This design was run with a modified .lib file in place of the original IHP SG13G2 PDK's. Gate delays, capacitances and power were changed (see the excerpt below), so these are not the results of the original IHP SG13G2. The PDK's .lef, .gds and wire RC files are unchanged.

File: src/rtl/uart_tx_fsm.sv
// UART transmitter: start bit, DATA_BITS data bits LSB first, parity bit, stop bit.
// Line, busy and done are all registered, so the first start-bit cycle follows the accepting edge.
module uart_tx_fsm #(
    parameter int unsigned CLKS_PER_BIT = 8,
    parameter int unsigned DATA_BITS    = 8,
    parameter int unsigned PARITY_ODD   = 0
) (
    input  logic                 clk,
    input  logic                 rst,
    input  logic                 tx_start,
    input  logic [DATA_BITS-1:0] data_in,
    output logic                 tx_out,
    output logic                 busy,
    output logic                 tx_done
);

    localparam int unsigned CNT_W   = (CLKS_PER_BIT > 1) ? $clog2(CLKS_PER_BIT) : 1;
    localparam int unsigned BIT_W   = (DATA_BITS > 1) ? $clog2(DATA_BITS + 1) : 1;
    localparam logic        PAR_SEL = 1'(PARITY_ODD);

    typedef enum logic [2:0] {
        S_IDLE   = 3'd0,
        S_START  = 3'd1,
        S_DATA   = 3'd2,
        S_PARITY = 3'd3,
        S_STOP   = 3'd4
    } state_t;

    state_t               state_q, state_d;
    logic [CNT_W-1:0]     cnt_q, cnt_d;
    logic [BIT_W-1:0]     bit_cnt_q, bit_cnt_d;
    logic [DATA_BITS-1:0] shift_q, shift_d;
    logic                 parity_q, parity_d;
    logic                 tx_out_q, tx_out_d;
    logic                 busy_q, busy_d;
    logic                 tx_done_q, tx_done_d;
    logic                 bit_tick;

    // State and datapath registers
    always_ff @(posedge clk or posedge rst) begin
        if (rst) begin
            state_q   <= S_IDLE;
            cnt_q     <= '0;
            bit_cnt_q <= '0;
            shift_q   <= '0;
            parity_q  <= 1'b0;
            tx_out_q  <= 1'b1;
            busy_q    <= 1'b0;
            tx_done_q <= 1'b0;
        end else begin
            state_q   <= state_d;
            cnt_q     <= cnt_d;
            bit_cnt_q <= bit_cnt_d;
            shift_q   <= shift_d;
            parity_q  <= parity_d;
            tx_out_q  <= tx_out_d;
            busy_q    <= busy_d;
            tx_done_q <= tx_done_d;
        end
    end

    assign bit_tick = (cnt_q == CNT_W'(CLKS_PER_BIT - 1));

    // Next-state, counters and registered-output precompute
    always_comb begin
        state_d   = state_q;
        cnt_d     = cnt_q;
        bit_cnt_d = bit_cnt_q;
        shift_d   = shift_q;
        parity_d  = parity_q;
        tx_done_d = 1'b0;
        tx_out_d  = 1'b1;
        busy_d    = 1'b0;

        if (state_q != S_IDLE) begin
            cnt_d = bit_tick ? '0 : cnt_q + CNT_W'(1);
        end

        case (state_q)
            S_IDLE: begin
                cnt_d     = '0;
                bit_cnt_d = '0;
                if (tx_start) begin
                    state_d  = S_START;
                    shift_d  = data_in;
                    parity_d = (^data_in) ^ PAR_SEL;
                end
            end
            S_START: begin
                if (bit_tick) state_d = S_DATA;
            end
            S_DATA: begin
                if (bit_tick) begin
                    shift_d = shift_q >> 1;
                    if (bit_cnt_q == BIT_W'(DATA_BITS - 1)) begin
                        bit_cnt_d = '0;
                        state_d   = S_PARITY;
                    end else begin
                        bit_cnt_d = bit_cnt_q + BIT_W'(1);
                    end
                end
            end
            S_PARITY: begin
                if (bit_tick) state_d = S_STOP;
            end
            S_STOP: begin
                if (bit_tick) begin
                    state_d   = S_IDLE;
                    tx_done_d = 1'b1;
                end
            end
            default: begin
                state_d   = S_IDLE;
                cnt_d     = '0;
                bit_cnt_d = '0;
            end
        endcase

        // Line level is derived from the state being entered so tx_out is a clean flop output
        case (state_d)
            S_START:  tx_out_d = 1'b0;
            S_DATA:   tx_out_d = shift_d[0];
            S_PARITY: tx_out_d = parity_d;
            default:  tx_out_d = 1'b1;
        endcase
        busy_d = (state_d != S_IDLE);
    end

    assign tx_out  = tx_out_q;
    assign busy    = busy_q;
    assign tx_done = tx_done_q;

endmodule

File: config.mk
export PLATFORM = ihp-sg13g2
export DESIGN_NAME = uart_tx_fsm
export DESIGN_NICKNAME = d
export VERILOG_FILES = /design/src/rtl/uart_tx_fsm.sv
export SDC_FILE = /design/constraint.sdc
export NUM_CORES = 1
export LEC_CHECK = 0
export ABC_AREA = 0
export BUFFER_PORTS_ARGS = -buffer_cell sg13g2_buf_4
export CAP_MARGIN = 20
export CORE_MARGIN = 24
export CORE_UTILIZATION = 45
export DETAILED_ROUTE_END_ITERATION = 8
export LIB_FILES = /design/modified/sg13g2_stdcell_typ_1p20V_25C.lib
export PLACE_DENSITY = 0.65
export SETUP_SLACK_MARGIN = 0.4
export SYNTH_ARGS = -nofsm -noshare
export SYNTH_HDL_FRONTEND = slang
export SYNTH_SLANG_ARGS = --single-unit
File: constraint.sdc
create_clock -name clk -period 2.3 [get_ports clk]
set_input_delay 0.575 -clock clk [delete_from_list [all_inputs] [get_ports clk]]
set_output_delay 0.575 -clock clk [all_outputs]
set_load 0.01 [all_outputs]
File: ihp-sg13g2_excerpts/config.mk
# From ihp-sg13g2/config.mk (excerpt)
# A value set with ?= is a default, which the design's own settings replace.
export DONT_USE_CELLS += \
sg13g2_lgcp_1 \
sg13g2_sighold \
sg13g2_slgcp_1 \
sg13g2_dfrbp_2
export IO_PLACER_V ?= Metal2
export IO_PLACER_H ?= Metal3
export MIN_ROUTING_LAYER    ?= Metal2
export MAX_ROUTING_LAYER    ?= Metal5
File: ihp-sg13g2_excerpts/tech.lef
# From ihp-sg13g2/lef/sg13g2_tech.lef (excerpt)
LAYER Metal2
  TYPE ROUTING ;
  DIRECTION VERTICAL ;
  PITCH 0.48 ;
  WIDTH 0.20 ;
END Metal2
LAYER Metal3
  TYPE ROUTING ;
  DIRECTION HORIZONTAL ;
  PITCH 0.42 ;
  WIDTH 0.20 ;
END Metal3
LAYER Metal4
  TYPE ROUTING ;
  DIRECTION VERTICAL ;
  PITCH 0.48 ;
  WIDTH 0.20 ;
END Metal4
LAYER Metal5
  TYPE ROUTING ;
  DIRECTION HORIZONTAL ;
  PITCH 0.42 ;
  WIDTH 0.20 ;
END Metal5
# From ihp-sg13g2/lef/sg13g2_stdcell.lef (excerpt)
SITE CoreSite
  CLASS CORE ;
  SIZE 0.48 BY 3.78 ;
END CoreSite
File: ihp-sg13g2_excerpts/setRC.tcl
# From ihp-sg13g2/setRC.tcl (excerpt)
# Resistance in kohm and capacitance in pF, per um of wire. Final timing uses extracted values instead.
set_layer_rc -layer Metal2 -resistance 2.53519E-03 -capacitance 1.69121E-04
set_layer_rc -layer Metal3 -resistance 1.54329E-03 -capacitance 1.82832E-04
set_layer_rc -layer Metal4 -resistance 6.31424E-04 -capacitance 1.66454E-04
set_layer_rc -layer Metal5 -resistance 6.84051E-04 -capacitance 8.57431E-05
set_wire_rc -signal -resistance 2.07259E-03 -capacitance 1.73072E-04
set_wire_rc -clock -resistance 2.48603E-03 -capacitance 1.44812E-04
File: ihp-sg13g2_excerpts/modified/cells.lib
/* modified .lib: these are not the original PDK's values */
/* An excerpt, not the whole library; the values are the modified ones that the flow read. Cells:
   for some kinds of gate, the type with the most instances after synthesis of the first run. It
   also covers part of the worst setup path after layout of the first run. Delay tables are given
   for some arcs of that path, cut to the rows and columns near its slews and loads. Where several
   tables fit an arc's edges, the slowest sets its delay; tables that set no delay on this path are
   left out. Further tables are examples, with their first few index points only. Everything else is
   left out. */
/* /design/modified/sg13g2_stdcell_typ_1p20V_25C.lib (modified) */
library (sg13g2_stdcell_typ_1p20V_25C) {
  delay_model : table_lookup;
  capacitive_load_unit (1,pf);
  leakage_power_unit : "1pW";
  time_unit : "1ns";
  voltage_unit : "1V";
  nom_voltage : 1.2;
  power_lut_template (POWER_7x7ds1) {
    variable_1 : input_transition_time;
    variable_2 : total_output_net_capacitance;
  }
  lu_table_template (TIMING_DELAY_7x7ds1) {
    variable_1 : input_net_transition;
    variable_2 : total_output_net_capacitance;
  }
  power_lut_template (passive_POWER_7x1ds1) {
    variable_1 : input_transition_time;
  }
  cell (sg13g2_a22oi_1) {
    area : 10.8486;
    cell_leakage_power : 66.6552;
    pin (Y) {
      direction : "output";
      function : "!((A1*A2)+(B1*B2))";
      max_capacitance : 0.3;
      timing () {
        related_pin : "A1";
        timing_sense : negative_unate;
        timing_type : combinational;
        cell_rise (TIMING_DELAY_7x7ds1) {
          index_1 ("0.0186, 0.0966, 0.174");
          index_2 ("0.001, 0.0234, 0.039");
          values ( \
            "0.0946318, 0.324712, 0.482547", \
            "0.143549, 0.382998, 0.541485", \
            "0.172638, 0.431513, 0.591418" \
          );
        }
      }
    }
    pin (A1) {
      direction : "input";
      capacitance : 0.00288636;
      rise_capacitance : 0.00286493;
      fall_capacitance : 0.00290778;
    }
    pin (A2) {
      direction : "input";
      capacitance : 0.00287899;
      rise_capacitance : 0.00292677;
      fall_capacitance : 0.00283123;
    }
    pin (B1) {
      direction : "input";
      capacitance : 0.00282522;
      rise_capacitance : 0.0029528;
      fall_capacitance : 0.00269765;
    }
    pin (B2) {
      direction : "input";
      capacitance : 0.00280431;
      rise_capacitance : 0.00286327;
      fall_capacitance : 0.00274536;
    }
  }
  cell (sg13g2_and2_1) {
    area : 9.072;
    cell_leakage_power : 81.1899;
    pin (X) {
      direction : "output";
      function : "(A*B)";
      max_capacitance : 0.3;
    }
    pin (A) {
      direction : "input";
      capacitance : 0.00165266;
      rise_capacitance : 0.00165384;
      fall_capacitance : 0.00165148;
    }
    pin (B) {
      direction : "input";
      capacitance : 0.00164848;
      rise_capacitance : 0.00168317;
      fall_capacitance : 0.00161378;
    }
  }
  cell (sg13g2_and3_1) {
    area : 12.7008;
    pin (X) {
      direction : "output";
      function : "(A*B*C)";
      max_capacitance : 0.3;
      timing () {
        related_pin : "A";
        timing_sense : positive_unate;
        timing_type : combinational;
        cell_rise (TIMING_DELAY_7x7ds1) {
          index_1 ("0.0966, 0.174");
          index_2 ("0.001, 0.0234");
          values ( \
            "0.144823, 0.235403", \
            "0.17237, 0.264777" \
          );
        }
      }
    }
    pin (A) {
      direction : "input";
      capacitance : 0.00164822;
      rise_capacitance : 0.00164359;
      fall_capacitance : 0.00165284;
    }
    pin (B) {
      direction : "input";
      capacitance : 0.00163437;
      rise_capacitance : 0.00166174;
      fall_capacitance : 0.00160699;
    }
    pin (C) {
      direction : "input";
      capacitance : 0.00163961;
      rise_capacitance : 0.0016748;
      fall_capacitance : 0.00160443;
    }
  }
  cell (sg13g2_buf_1) {
    area : 7.2576;
    cell_leakage_power : 81.6346;
    pin (X) {
      direction : "output";
      function : "A";
      max_capacitance : 0.3;
      timing () {
        related_pin : "A";
        timing_sense : positive_unate;
        timing_type : combinational;
        cell_rise (TIMING_DELAY_7x7ds1) {
          index_1 ("0.0186, 0.0966, 0.174");
          index_2 ("0.001, 0.0234, 0.039");
          values ( \
            "0.0646112, 0.14991, 0.206558", \
            "0.107867, 0.193996, 0.250738", \
            "0.134924, 0.222013, 0.278646" \
          );
        }
      }
    }
    pin (A) {
      direction : "input";
      capacitance : 0.00172018;
      rise_capacitance : 0.00174247;
      fall_capacitance : 0.00169788;
    }
  }
  cell (sg13g2_dfrbpq_1) {
    area : 48.9888;
    cell_leakage_power : 331.835;
    pin (Q) {
      direction : "output";
      function : "IQ";
      max_capacitance : 0.3;
      timing () {
        related_pin : "CLK";
        timing_sense : non_unate;
        timing_type : rising_edge;
        cell_rise (TIMING_DELAY_7x7ds1) {
          index_1 ("0.0186, 0.0966, 0.174");
          index_2 ("0.001, 0.0234, 0.039");
          values ( \
            "0.271983, 0.385507, 0.460877", \
            "0.337356, 0.451881, 0.527453", \
            "0.38202, 0.496335, 0.571888" \
          );
        }
      }
    }
    pin (CLK) {
      direction : "input";
      capacitance : 0.0026312;
      rise_capacitance : 0.00282088;
      fall_capacitance : 0.00240989;
      internal_power () {
        rise_power (passive_POWER_7x1ds1) {
          index_1 ("0.0186, 0.0966");
          values ( \
            "0.0133666, 0.0128992" \
          );
        }
      }
    }
    pin (D) {
      direction : "input";
      capacitance : 0.00134864;
      rise_capacitance : 0.00133905;
      fall_capacitance : 0.00135823;
    }
    pin (RESET_B) {
      direction : "input";
      capacitance : 0.00483233;
      rise_capacitance : 0.00484176;
      fall_capacitance : 0.00482446;
    }
    ff (IQ,IQN) {
      clear : "RESET_B'";
      clocked_on : "CLK";
      next_state : "D";
    }
  }
  cell (sg13g2_inv_1) {
    area : 5.4432;
    cell_leakage_power : 47.8824;
    pin (Y) {
      direction : "output";
      function : "!(A)";
      max_capacitance : 0.3;
      timing () {
        related_pin : "A";
        timing_sense : negative_unate;
        timing_type : combinational;
        cell_rise (TIMING_DELAY_7x7ds1) {
          index_1 ("0.0186, 0.0966");
          index_2 ("0.001, 0.0234, 0.039");
          values ( \
            "0.0347543, 0.143476, 0.216552", \
            "0.0673184, 0.215271, 0.291258" \
          );
        }
      }
    }
    pin (A) {
      direction : "input";
      capacitance : 0.0028101;
      rise_capacitance : 0.00286082;
      fall_capacitance : 0.0027594;
    }
  }
  cell (sg13g2_mux2_1) {
    area : 18.144;
    cell_leakage_power : 219.242;
    pin (X) {
      direction : "output";
      function : "(!S*A0)+(S*A1)";
      max_capacitance : 0.3;
      timing () {
        related_pin : "S";
        timing_sense : negative_unate;
        timing_type : combinational;
        when : "(A0 * !A1)";
        cell_fall (TIMING_DELAY_7x7ds1) {
          index_1 ("0.0186, 0.0966, 0.174");
          index_2 ("0.001, 0.0234");
          values ( \
            "0.23979, 0.354103", \
            "0.297546, 0.411735", \
            "0.33435, 0.448335" \
          );
        }
      }
    }
    pin (A0) {
      direction : "input";
      capacitance : 0.00191858;
      rise_capacitance : 0.00194788;
      fall_capacitance : 0.00188928;
    }
    pin (A1) {
      direction : "input";
      capacitance : 0.00199038;
      rise_capacitance : 0.00201956;
      fall_capacitance : 0.0019612;
    }
    pin (S) {
      direction : "input";
      capacitance : 0.00348471;
      rise_capacitance : 0.00351665;
      fall_capacitance : 0.00345278;
    }
  }
  cell (sg13g2_nand2_1) {
    area : 7.2576;
    cell_leakage_power : 42.2477;
    pin (Y) {
      direction : "output";
      function : "!(A*B)";
      max_capacitance : 0.3;
      internal_power () {
        related_pin : "B";
        rise_power (POWER_7x7ds1) {
          index_1 ("0.0186, 0.0966, 0.174");
          index_2 ("0.001, 0.0234, 0.039");
          values ( \
            "0.00212915, 0.00229019, 0.00226325", \
            "0.00196264, 0.0021416, 0.00214727", \
            "0.00208962, 0.00207429, 0.00211479" \
          );
        }
      }
    }
    pin (A) {
      direction : "input";
      capacitance : 0.00239532;
      rise_capacitance : 0.00242994;
      fall_capacitance : 0.0023607;
    }
    pin (B) {
      direction : "input";
      capacitance : 0.00247184;
      rise_capacitance : 0.0025697;
      fall_capacitance : 0.00237397;
    }
  }
  cell (sg13g2_nand4_1) {
    area : 10.8864;
    pin (Y) {
      direction : "output";
      function : "!(A*B*C*D)";
      max_capacitance : 0.3;
      timing () {
        related_pin : "D";
        timing_sense : negative_unate;
        timing_type : combinational;
        cell_fall (TIMING_DELAY_7x7ds1) {
          index_1 ("0.0186, 0.0966");
          index_2 ("0.001, 0.0234");
          values ( \
            "0.128582, 0.40438", \
            "0.168631, 0.449477" \
          );
        }
      }
    }
    pin (A) {
      direction : "input";
      capacitance : 0.00238295;
      rise_capacitance : 0.00240905;
      fall_capacitance : 0.00235685;
    }
    pin (B) {
      direction : "input";
      capacitance : 0.00249858;
      rise_capacitance : 0.00257879;
      fall_capacitance : 0.00241836;
    }
    pin (C) {
      direction : "input";
      capacitance : 0.00251413;
      rise_capacitance : 0.00260489;
      fall_capacitance : 0.00242337;
    }
    pin (D) {
      direction : "input";
      capacitance : 0.00248945;
      rise_capacitance : 0.00259065;
      fall_capacitance : 0.00238826;
    }
  }
  cell (sg13g2_nor2_1) {
    area : 7.2576;
    cell_leakage_power : 83.7527;
    pin (Y) {
      direction : "output";
      function : "!(A+B)";
      max_capacitance : 0.3;
    }
    pin (A) {
      direction : "input";
      capacitance : 0.00197644;
      rise_capacitance : 0.00195792;
      fall_capacitance : 0.00199497;
    }
    pin (B) {
      direction : "input";
      capacitance : 0.00189739;
      rise_capacitance : 0.0019453;
      fall_capacitance : 0.00184947;
    }
  }
  cell (sg13g2_nor2b_2) {
    area : 12.7008;
    pin (Y) {
      direction : "output";
      function : "!(A+!B_N)";
      max_capacitance : 0.6;
      timing () {
        related_pin : "B_N";
        timing_sense : positive_unate;
        timing_type : combinational;
        cell_rise (TIMING_DELAY_7x7ds1) {
          index_1 ("0.0186, 0.0966");
          index_2 ("0.001, 0.0468");
          values ( \
            "0.127263, 0.346651", \
            "0.188866, 0.408446" \
          );
        }
      }
    }
    pin (A) {
      direction : "input";
      capacitance : 0.00368657;
      rise_capacitance : 0.00378819;
      fall_capacitance : 0.00358496;
    }
    pin (B_N) {
      direction : "input";
      capacitance : 0.00174231;
      rise_capacitance : 0.00177126;
      fall_capacitance : 0.00171335;
    }
  }
  cell (sg13g2_o21ai_1) {
    area : 9.072;
    cell_leakage_power : 98.7792;
    pin (Y) {
      direction : "output";
      function : "!((A1+A2)*B1)";
      max_capacitance : 0.3;
      timing () {
        related_pin : "A1";
        timing_sense : negative_unate;
        timing_type : combinational;
        cell_rise (TIMING_DELAY_7x7ds1) {
          index_1 ("0.174, 0.3294");
          index_2 ("0.001, 0.0234");
          values ( \
            "0.103634, 0.258226", \
            "0.127564, 0.304414" \
          );
        }
      }
    }
    pin (A1) {
      direction : "input";
      capacitance : 0.00323669;
      rise_capacitance : 0.00332561;
      fall_capacitance : 0.00314776;
    }
    pin (A2) {
      direction : "input";
      capacitance : 0.00320698;
      rise_capacitance : 0.00338644;
      fall_capacitance : 0.00302751;
    }
    pin (B1) {
      direction : "input";
      capacitance : 0.00308124;
      rise_capacitance : 0.00316764;
      fall_capacitance : 0.00299485;
    }
  }
  cell (sg13g2_or3_1) {
    area : 12.7008;
    cell_leakage_power : 110.95;
    pin (X) {
      direction : "output";
      function : "(A+B+C)";
      max_capacitance : 0.3;
      timing () {
        related_pin : "A";
        timing_sense : positive_unate;
        timing_type : combinational;
        cell_rise (TIMING_DELAY_7x7ds1) {
          index_1 ("0.0186, 0.0966");
          index_2 ("0.001, 0.0234");
          values ( \
            "0.0619741, 0.126909", \
            "0.101224, 0.166538" \
          );
        }
      }
    }
    pin (A) {
      direction : "input";
      capacitance : 0.00207538;
      rise_capacitance : 0.00208385;
      fall_capacitance : 0.00206693;
    }
    pin (B) {
      direction : "input";
      capacitance : 0.0020221;
      rise_capacitance : 0.0020515;
      fall_capacitance : 0.0019927;
    }
    pin (C) {
      direction : "input";
      capacitance : 0.00192246;
      rise_capacitance : 0.00199951;
      fall_capacitance : 0.00184542;
    }
  }
  cell (sg13g2_xnor2_1) {
    area : 14.5152;
    cell_leakage_power : 146.075;
    pin (Y) {
      direction : "output";
      function : "!(A^B)";
      max_capacitance : 0.3;
      timing () {
        related_pin : "A";
        timing_sense : non_unate;
        timing_type : combinational;
        cell_rise (TIMING_DELAY_7x7ds1) {
          index_1 ("0.0186, 0.0966, 0.174");
          index_2 ("0.001, 0.0234, 0.039");
          values ( \
            "0.0674512, 0.231155, 0.34267", \
            "0.101603, 0.271043, 0.38301", \
            "0.122819, 0.305495, 0.418429" \
          );
        }
      }
      internal_power () {
        related_pin : "B";
        rise_power (POWER_7x7ds1) {
          index_1 ("0.0186, 0.0966");
          index_2 ("0.001, 0.0234");
          values ( \
            "0.00795466, 0.0079216", \
            "0.00761747, 0.00777512" \
          );
        }
      }
    }
    pin (A) {
      direction : "input";
      capacitance : 0.00522826;
      rise_capacitance : 0.00525913;
      fall_capacitance : 0.0051974;
    }
    pin (B) {
      direction : "input";
      capacitance : 0.00473213;
      rise_capacitance : 0.00475194;
      fall_capacitance : 0.00471232;
    }
  }
}
(results with the modified .lib)
# Cells and area after synthesis of the first run, for the excerpt's cell types
# synth_cell_usage
cell_type,n,total_area_um2
dfrbpq_1,22,1077.8
nand2_1,18,130.6
xnor2_1,9,130.6
a22oi_1,9,97.6
o21ai_1,7,63.5
nor2_1,6,43.5
inv_1,5,27.2
and2_1,3,27.2
buf_1,3,21.8
and3_1,2,25.4
or3_1,2,25.4
nand4_1,2,21.8
mux2_1,1,18.1
types not in the excerpt (15),28,350.2
all cells,117,2060.8

# Worst setup path after layout of the first run, arc by arc
# Extracted parasitics: loads include the wires, and delays are computed at the effective capacitance, not at the whole load.
# layout_launch
kind,flip-flop to flip-flop
launch_clk_at_ns,0.2472
# layout_arcs
cell_type,arc,edges,wire_delay_in_ns,input_transition_ns,fanout,load_cap_pF,cell_delay_ns,out_arrival_ns
dfrbpq_1,CLK -> Q,rise -> rise,0.0000,0.0840,5,0.0216,0.4319,0.6790
and3_1,A -> X,rise -> rise,0.0001,0.1650,4,0.0149,0.2262,0.9053
nand4_1,D -> Y,rise -> fall,0.0001,0.0931,2,0.0084,0.2591,1.1646
o21ai_1,A1 -> Y,fall -> rise,0.0001,0.2213,1,0.0034,0.1280,1.2926
nor2b_2,B_N -> Y,rise -> rise,0.0000,0.0816,3,0.0103,0.2217,1.5144
mux2_1,S -> X,rise -> fall,0.0001,0.1172,1,0.0017,0.3107,1.8253
# layout_path_end
arrival_time_ns,1.8253
t_required_ns,2.3421
slack_ns,0.5169

(results with the modified .lib)
==> results of run 1 <==
cell families (layout without fill, tap and decap cells):
kind of cell	Yosys count	count (layout)	share of synthesized area
AND/OR/NAND/NOR	51	51	0.232
AO/OA/AOI/OAI	23	23	0.113
flip-flops	22	22	0.523
XOR/XNOR	11	11	0.0775
buffers and inverters	9	35	0.0458
multiplexers	1	1	0.00880
repair_timing:
item / in CTS / in global routing
hold endpoints to repair: 0 / 0
setup endpoints to repair: 0 / 4
resized for setup: 0 / 5
flip-flops by register name (all words and copies together) (netlist names):
| name | count |
|---|---|
| busy | 1 |
| tx_done | 1 |
| tx_out | 1 |
| parity_q | 1 |
| cnt_q | 3 |
| state_q | 3 |
| bit_cnt_q | 4 |
| shift_q | 8 |
area by class of cell:
cell class	instances	area, µm²	area share
Sequential cell	22	1080	0.465
Timing Repair Buffer	23	263	0.113
Multi-Input combinational cell	86	896	0.386
Inverter	5	27.2	0.0117
Clock inverter	2	10.9	0.00468
Clock buffer	5	45.4	0.0195
stage by stage:
stage                     area (µm²)  utilization  power [mW]
final                           2320        0.534       0.771
after global placement          2260        0.519       0.660
after global routing            2320        0.534       0.791
after floorplan                 2060            -       0.642
after detailed placement        2260        0.519       0.660
after CTS                       2310        0.531       0.775
worst paths after layout:
path / cells after the start / from / slack [ns] / endpoint
worst max-delay path: 5 / cnt_q[1]$_DFF_PP0_ / 0.52 / tx_out$_DFF_PP1_
worst min-delay path: 1 / bit_cnt_q[3]$_DFFE_PP0P_ / 0.47 / bit_cnt_q[3]$_DFFE_PP0P_
worst max register to register: 5 / cnt_q[1]$_DFF_PP0_ / 0.52 / tx_out$_DFF_PP1_
worst min register to register: 1 / bit_cnt_q[3]$_DFFE_PP0P_ / 0.47 / bit_cnt_q[3]$_DFFE_PP0P_
max in group asynchronous: 3 / rst / 1.04 / cnt_q[1]$_DFF_PP0_
min in group asynchronous: 2 / rst / 0.93 / cnt_q[2]$_DFF_PP0_
worst max-delay path, cell delays in order, from the launching register on:
cell	delay, ns
dfrbpq_1	0.43
and3_1	0.23
nand4_1	0.26
o21ai_1	0.13
nor2b_2	0.22
mux2_1	0.31
power by group:
group	switching, mW	total (mW)	internal (mW)
logic	0.0156	0.0359	0.0204
clock network	0.0757	0.124	0.0483
registers	0.00120	0.611	0.610
per-layer routing:
metal / vias up / wire (µm) / global-route usage
Metal5: - / 0 / 0
Metal4: 0 / 70 / 0
Metal2: 392 / 1730 / 0.0876
Metal1: 472 / - / -
Metal3: 13 / 1380 / 0.0564
layout by cell type (no fill, tap or decap):
master    count
a21o_1        2
a21oi_1       5
a22oi_1       9
and2_1        3
and3_1        2
buf_1         9
buf_2         6
buf_4        13
dfrbpq_1     20
dfrbpq_2      2
inv_1         7
mux2_1        1
nand2_1      18
nand2_2       1
nand2b_1      1
nand2b_2      1
nand3_1       3
nand3b_1      3
nand4_1       2
nor2_1        5
nor2_2        2
nor2b_1       2
nor2b_2       1
nor3_1        1
nor4_1        2
nor4_2        1
o21ai_1       7
or3_1         2
or4_1         1
xnor2_1       9
xor2_1        2
==> impl_metrics.py, run 1 <==
metrics = {
    "placement": {
        "place.port_buffers": 13,
        "gp_congestion": 0.471,
        "place_hpwl_um": 2480,
        "dp_slack_ns": 0.385,
        "dp_cells": 136,
    },
    "grt": {
        "grt_usage": 0.0351,
        "first_global_vias": 913,
        "grt_remaining_overflow": 0,
        "grt_max_degree": 9,
        "grt_pass1_wl_um": 5210,
        "antenna_found_initial": 0,
    },
    "sta": {
        "clock-skew-final_ns": 0.0152,
        "grt_setup_unrepaired": "true",
        "period_needed_ns": 1.78,
        "hold_ws_ns": 0.469,
        "tightest_slew_ns": 0.288,
        "fmax_mhz": 561,
        "setup_slack_ns": 0.517,
        "setup_violations": 0,
        "drv_fanout": 0,
        "setup_tns_ns": 0,
        "period_share": 0.775,
        "finalMaxSlewViolations": 0,
        "hold_viol_final": 0,
        "slew_headroom": 0.885,
    },
    "power_and_ir_drop": {
        "ir_drop_mv": 1.40,
        "p_per_area_nw_per_um2": 332,
        "p_leak_nw": 78.9,
    },
    "synthesis": {
        "synth_fp_nets": 128,
        "ys_warn_count": 1,
        "syn_inst": 117,
        "ys_ff_latch": 22,
        "post-synth-top-area-fraction": 0.523,
        "ys_seq_area_frac": 0.523,
        "synth_top_area_cell": "dfrbpq_1",
        "synth.area.top_cells": "dfrbpq_1 52%, nand2_1 6.3%, xnor2_1 6.3%, a22oi_1 4.7%, o21ai_1 3.1%",
        "syn_avg_cell_area_um2": 17.6,
        "synth_area_um2": 2060,
        "synth_common_cells": "22 x dfrbpq_1, 18 x nand2_1, 9 x a22oi_1, 9 x xnor2_1, 7 x o21ai_1",
        "ys_types": 28,
        "yosysMostFrequentCell": "dfrbpq_1",
        "synth_ff_type": "dfrbpq_1",
    },
    "drt": {
        "dr.pass1.iters": 4,
        "drc": 0,
        "vias_per_cell": 6.13,
        "ant_nets": 0,
        "wl_per_cell_um": 22.2,
        "route.vias.total": 877,
        "drt-total-wl_um": 3180,
        "drtIter0Drc": 48,
    },
    "critical_path": {
        "start_kind": "flop",
        "cp_data_required_time_ns": 2.34,
        "cp-end-kind": "flop",
        "cp_data_arrival_time_ns": 1.83,
        "worstPathMaxFanout": 5,
        "crit_type": "flop to flop",
    },
    "cts": {
        "cts_sinks": 22,
        "cts_root_buf": "buf_2",
        "h-tree-depth": 2,
        "clkLatencyLatePin_ns": 0.25,
        "cts_hold_buffers": 0,
        "postCtsSetupBuffers": 0,
        "clk_pin_slew_worst_paths_ns": 0.09,
        "cts_buffers": 5,
        "cts_buffer_depth": 2,
        "cts_tree": "done",
    },
    "floorplanning": {
        "start_util": 0.474,
        "tap_cells": 0,
        "die_h_um": 116,
        "ios": 14,
        "die_x_um": 116,
        "die_area_um2": 13400,
        "design.core.area_um2": 4350,
        "num_rows": 17,
    },
    "final_layout": {
        "finalNonFillerCells": 143,
        "drive_above_1_share": 0.189,
        "area_growth_pct": 12.8,
        "antennaDiodeCount": 0,
        "fin_nets": 154,
        "fillers": 246,
    },
    "hold_path": {
        "min_path_type": "flop to flop",
    },
    "outcome": {
        "run_status": "completed",
    },
    "flow_run": {
        "maxCapViolCount": 0,
    },
}
Power figures use the tool's default switching activity.
==> inputs of run 2 (changes only) <==
PLACE_DENSITY = 0.67   (was 0.65)
clock period = 1.6 ns   (was 2.3 ns; I/O delays follow)
(results with the modified .lib)
==> impl_metrics.py, run 2 (same netlist as run 1, synthesis figures left out) <==
metrics = {
    "outcome": {
        "run_status": "complete, but fails checks",
        "violations": "negative setup slack",
    },
    "final_layout": {
        "final_cell_mix": "38 x buf_1, 16 x dfrbpq_1, 16 x buf_2, 12 x buf_4, 11 x nand2_1",
        "final_common_cell": "buf_1",
        "drive_above_1_share": 0.349,
        "largest_reg_flops": 8,
        "largest_registers": "shift_q: 8 flops, bit_cnt_q: 4 flops",
        "fillers": 209,
        "utilization": 0.652,
        "top_register": "shift_q",
        "antennaDiodeCount": 0,
        "fin_nets": 196,
        "area_growth_pct": 37.7,
    },
    "grt": {
        "antenna_found_initial": 0,
        "grt_remaining_overflow": 0,
        "grt_max_degree": 9,
        "grt_pass1_wl_um": 6050,
        "first_global_vias": 1016,
        "grt_usage": 0.0402,
    },
    "cts": {
        "cts_buffer_depth": 2,
        "clkLatencyLatePin_ns": 0.27,
        "cts_sinks": 22,
        "cts_hold_buffers": 0,
        "clk_pin_slew_worst_paths_ns": 0.09,
        "h-tree-depth": 2,
        "cts_root_buf": "buf_2",
        "cts_buffers": 5,
        "cts_tree": "done",
    },
    "sta": {
        "drv_fanout": 0,
        "hold_ws_ns": 0.367,
        "grt_setup_unrepaired": "true",
        "fmax_mhz": 592,
        "tightest_slew_ns": 0.298,
        "setup_violations": 3,
        "slew_headroom": 0.881,
        "period_share": 1.06,
        "clock-skew-final_ns": 0.0207,
        "finalMaxSlewViolations": 0,
        "period_needed_ns": 1.69,
        "setup_slack_ns": -0.0894,
        "hold_viol_final": 0,
    },
    "power_and_ir_drop": {
        "p_int_mw": 0.988,
        "p_leak_nw": 68.6,
        "power_frac_clock": 0.167,
        "p_sw_mw": 0.138,
        "pwr-share-comb": 0.051,
        "netSwitchingFraction": 0.122,
        "p_per_area_nw_per_um2": 397,
        "p_seq_frac": 0.781,
        "ir_drop_mv": 2.70,
    },
    "critical_path": {
        "crit_path_cell_trace": "and3_1 -> nand4_1 -> o21ai_1 -> nor2b_2 -> mux2_1",
        "slowest_stage": "dfrbpq_2",
        "cp_data_required_time_ns": 1.65,
        "cp-end-kind": "flop",
        "crit_type": "flop to flop",
        "worstPathMaxFanout": 5,
        "start_kind": "flop",
        "cp_data_arrival_time_ns": 1.74,
        "cpPeakStageDelay_ns": 0.40,
    },
    "placement": {
        "dp_slack_ns": -0.103,
        "gp_congestion": 0.471,
        "place.port_buffers": 13,
        "place_hpwl_um": 2830,
    },
    "floorplanning": {
        "die_area_um2": 13400,
        "die_h_um": 116,
        "ios": 14,
        "design.core.area_um2": 4350,
        "tap_cells": 0,
        "start_util": 0.474,
        "num_rows": 17,
        "die_x_um": 116,
    },
    "drt": {
        "wl_metal4_um": 107,
        "drtIter0Drc": 63,
        "ant_nets": 0,
        "route.vias.total": 1056,
        "drt-total-wl_um": 3960,
        "dr.pass1.iters": 4,
        "wl_metal3_um": 1580,
        "drc": 0,
        "vias_per_cell": 5.68,
        "wl_per_cell_um": 21.3,
        "wl_metal2_um": 2280,
    },
    "hold_path": {
        "min_path_type": "primary input to flop",
    },
    "flow_run": {
        "maxCapViolCount": 0,
    },
}
==> run 2: changes by cell type in the layout (fill, tap and decap cells not counted), moves of 3 or more <==
cell	previous run	this run
buf_1	9	38
buf_2	6	16
nand2_1	18	11
nand2_2	1	8
buf_8	0	5
dfrbpq_1	20	16
dfrbpq_2	2	6
a21oi_1	5	2
a21oi_2	0	3
inv_1	7	4
==> run 2: path summary, 6_finish.rpt <==
| check | from | to | slack [ns] | depth (start not counted) |
|---|---|---|---|---|
| max in group asynchronous | rst | tx_done$_DFF_PP0_ | 0.70 | 3 |
| worst max-delay path | cnt_q[1]$_DFF_PP0_ | tx_out$_DFF_PP1_ | -0.09 | 5 |
| min in group asynchronous | rst | shift_q[2]$_DFFE_PP0P_ | 0.59 | 2 |
| worst min register to register | bit_cnt_q[3]$_DFFE_PP0P_ | bit_cnt_q[3]$_DFFE_PP0P_ | 0.47 | 1 |
| worst min-delay path | data_in[7] | shift_q[7]$_DFFE_PP0P_ | 0.37 | 3 |
| worst max register to register | cnt_q[1]$_DFF_PP0_ | tx_out$_DFF_PP1_ | -0.09 | 5 |
==> run 2: through the flow <==
step / cell area, µm² / total power, mW / cells / TNS [ns]
after global placement: 2440 / 0.956 / 155 / -0.0225
after detailed placement: 2440 / 0.956 / 155 / -0.398
final: 2840 / 1.13 / 186 / -0.156
after global routing: 2840 / 1.16 / 186 / -0.877
after CTS: 2670 / 1.13 / 175 / -0.0324
after floorplan: 2100 / 0.927 / 117 / -0.113
==> run 2: cell type report <==
| class | count | area, µm² | share of cell area |
|---|---|---|---|
| clock buffers | 6 | 52.6 | 0.0185 |
| clock inverters | 2 | 10.9 | 0.00384 |
| inverters | 5 | 43.5 | 0.0153 |
| multi-input cells | 86 | 982 | 0.346 |
| flip-flops and latches | 22 | 1090 | 0.384 |
| repair buffers | 65 | 660 | 0.233 |
==> run 2: critical path: cells and delay by family (launching register included) <==
kind | cells | cell delay [ns]
flops | 1 | 0.40
compound gates | 1 | 0.14
mux | 1 | 0.30
simple gates | 3 | 0.64
==> run 2: metal layers <==
layer / part of all wire / GRT usage / vias to the layer above
Metal5: 0 / 0 / -
Metal2: 0.57 / 0.109 / 465
Metal1: - / - / 559
Metal4: 0.027 / 0 / 0
Metal3: 0.40 / 0.0579 / 32
==> run 2: power groups by stage <==
stage	registers [mW]	clock network, mW	logic (mW)
after detailed placement	0.899	0	0.0564
after global routing	0.877	0.215	0.0626
after floorplan	0.898	0	0.0294
after global placement	0.899	0	0.0562
after CTS	0.879	0.193	0.0566
final	0.879	0.188	0.0577
==> run 2: timing repair <==
item / in CTS / in global routing
setup endpoints to repair: 22 / 23
setup buffers: 12 / 11
resized for setup: 18 / 19
pin swaps: 6 / 12
endpoints found under the hold margin: 0 / 0
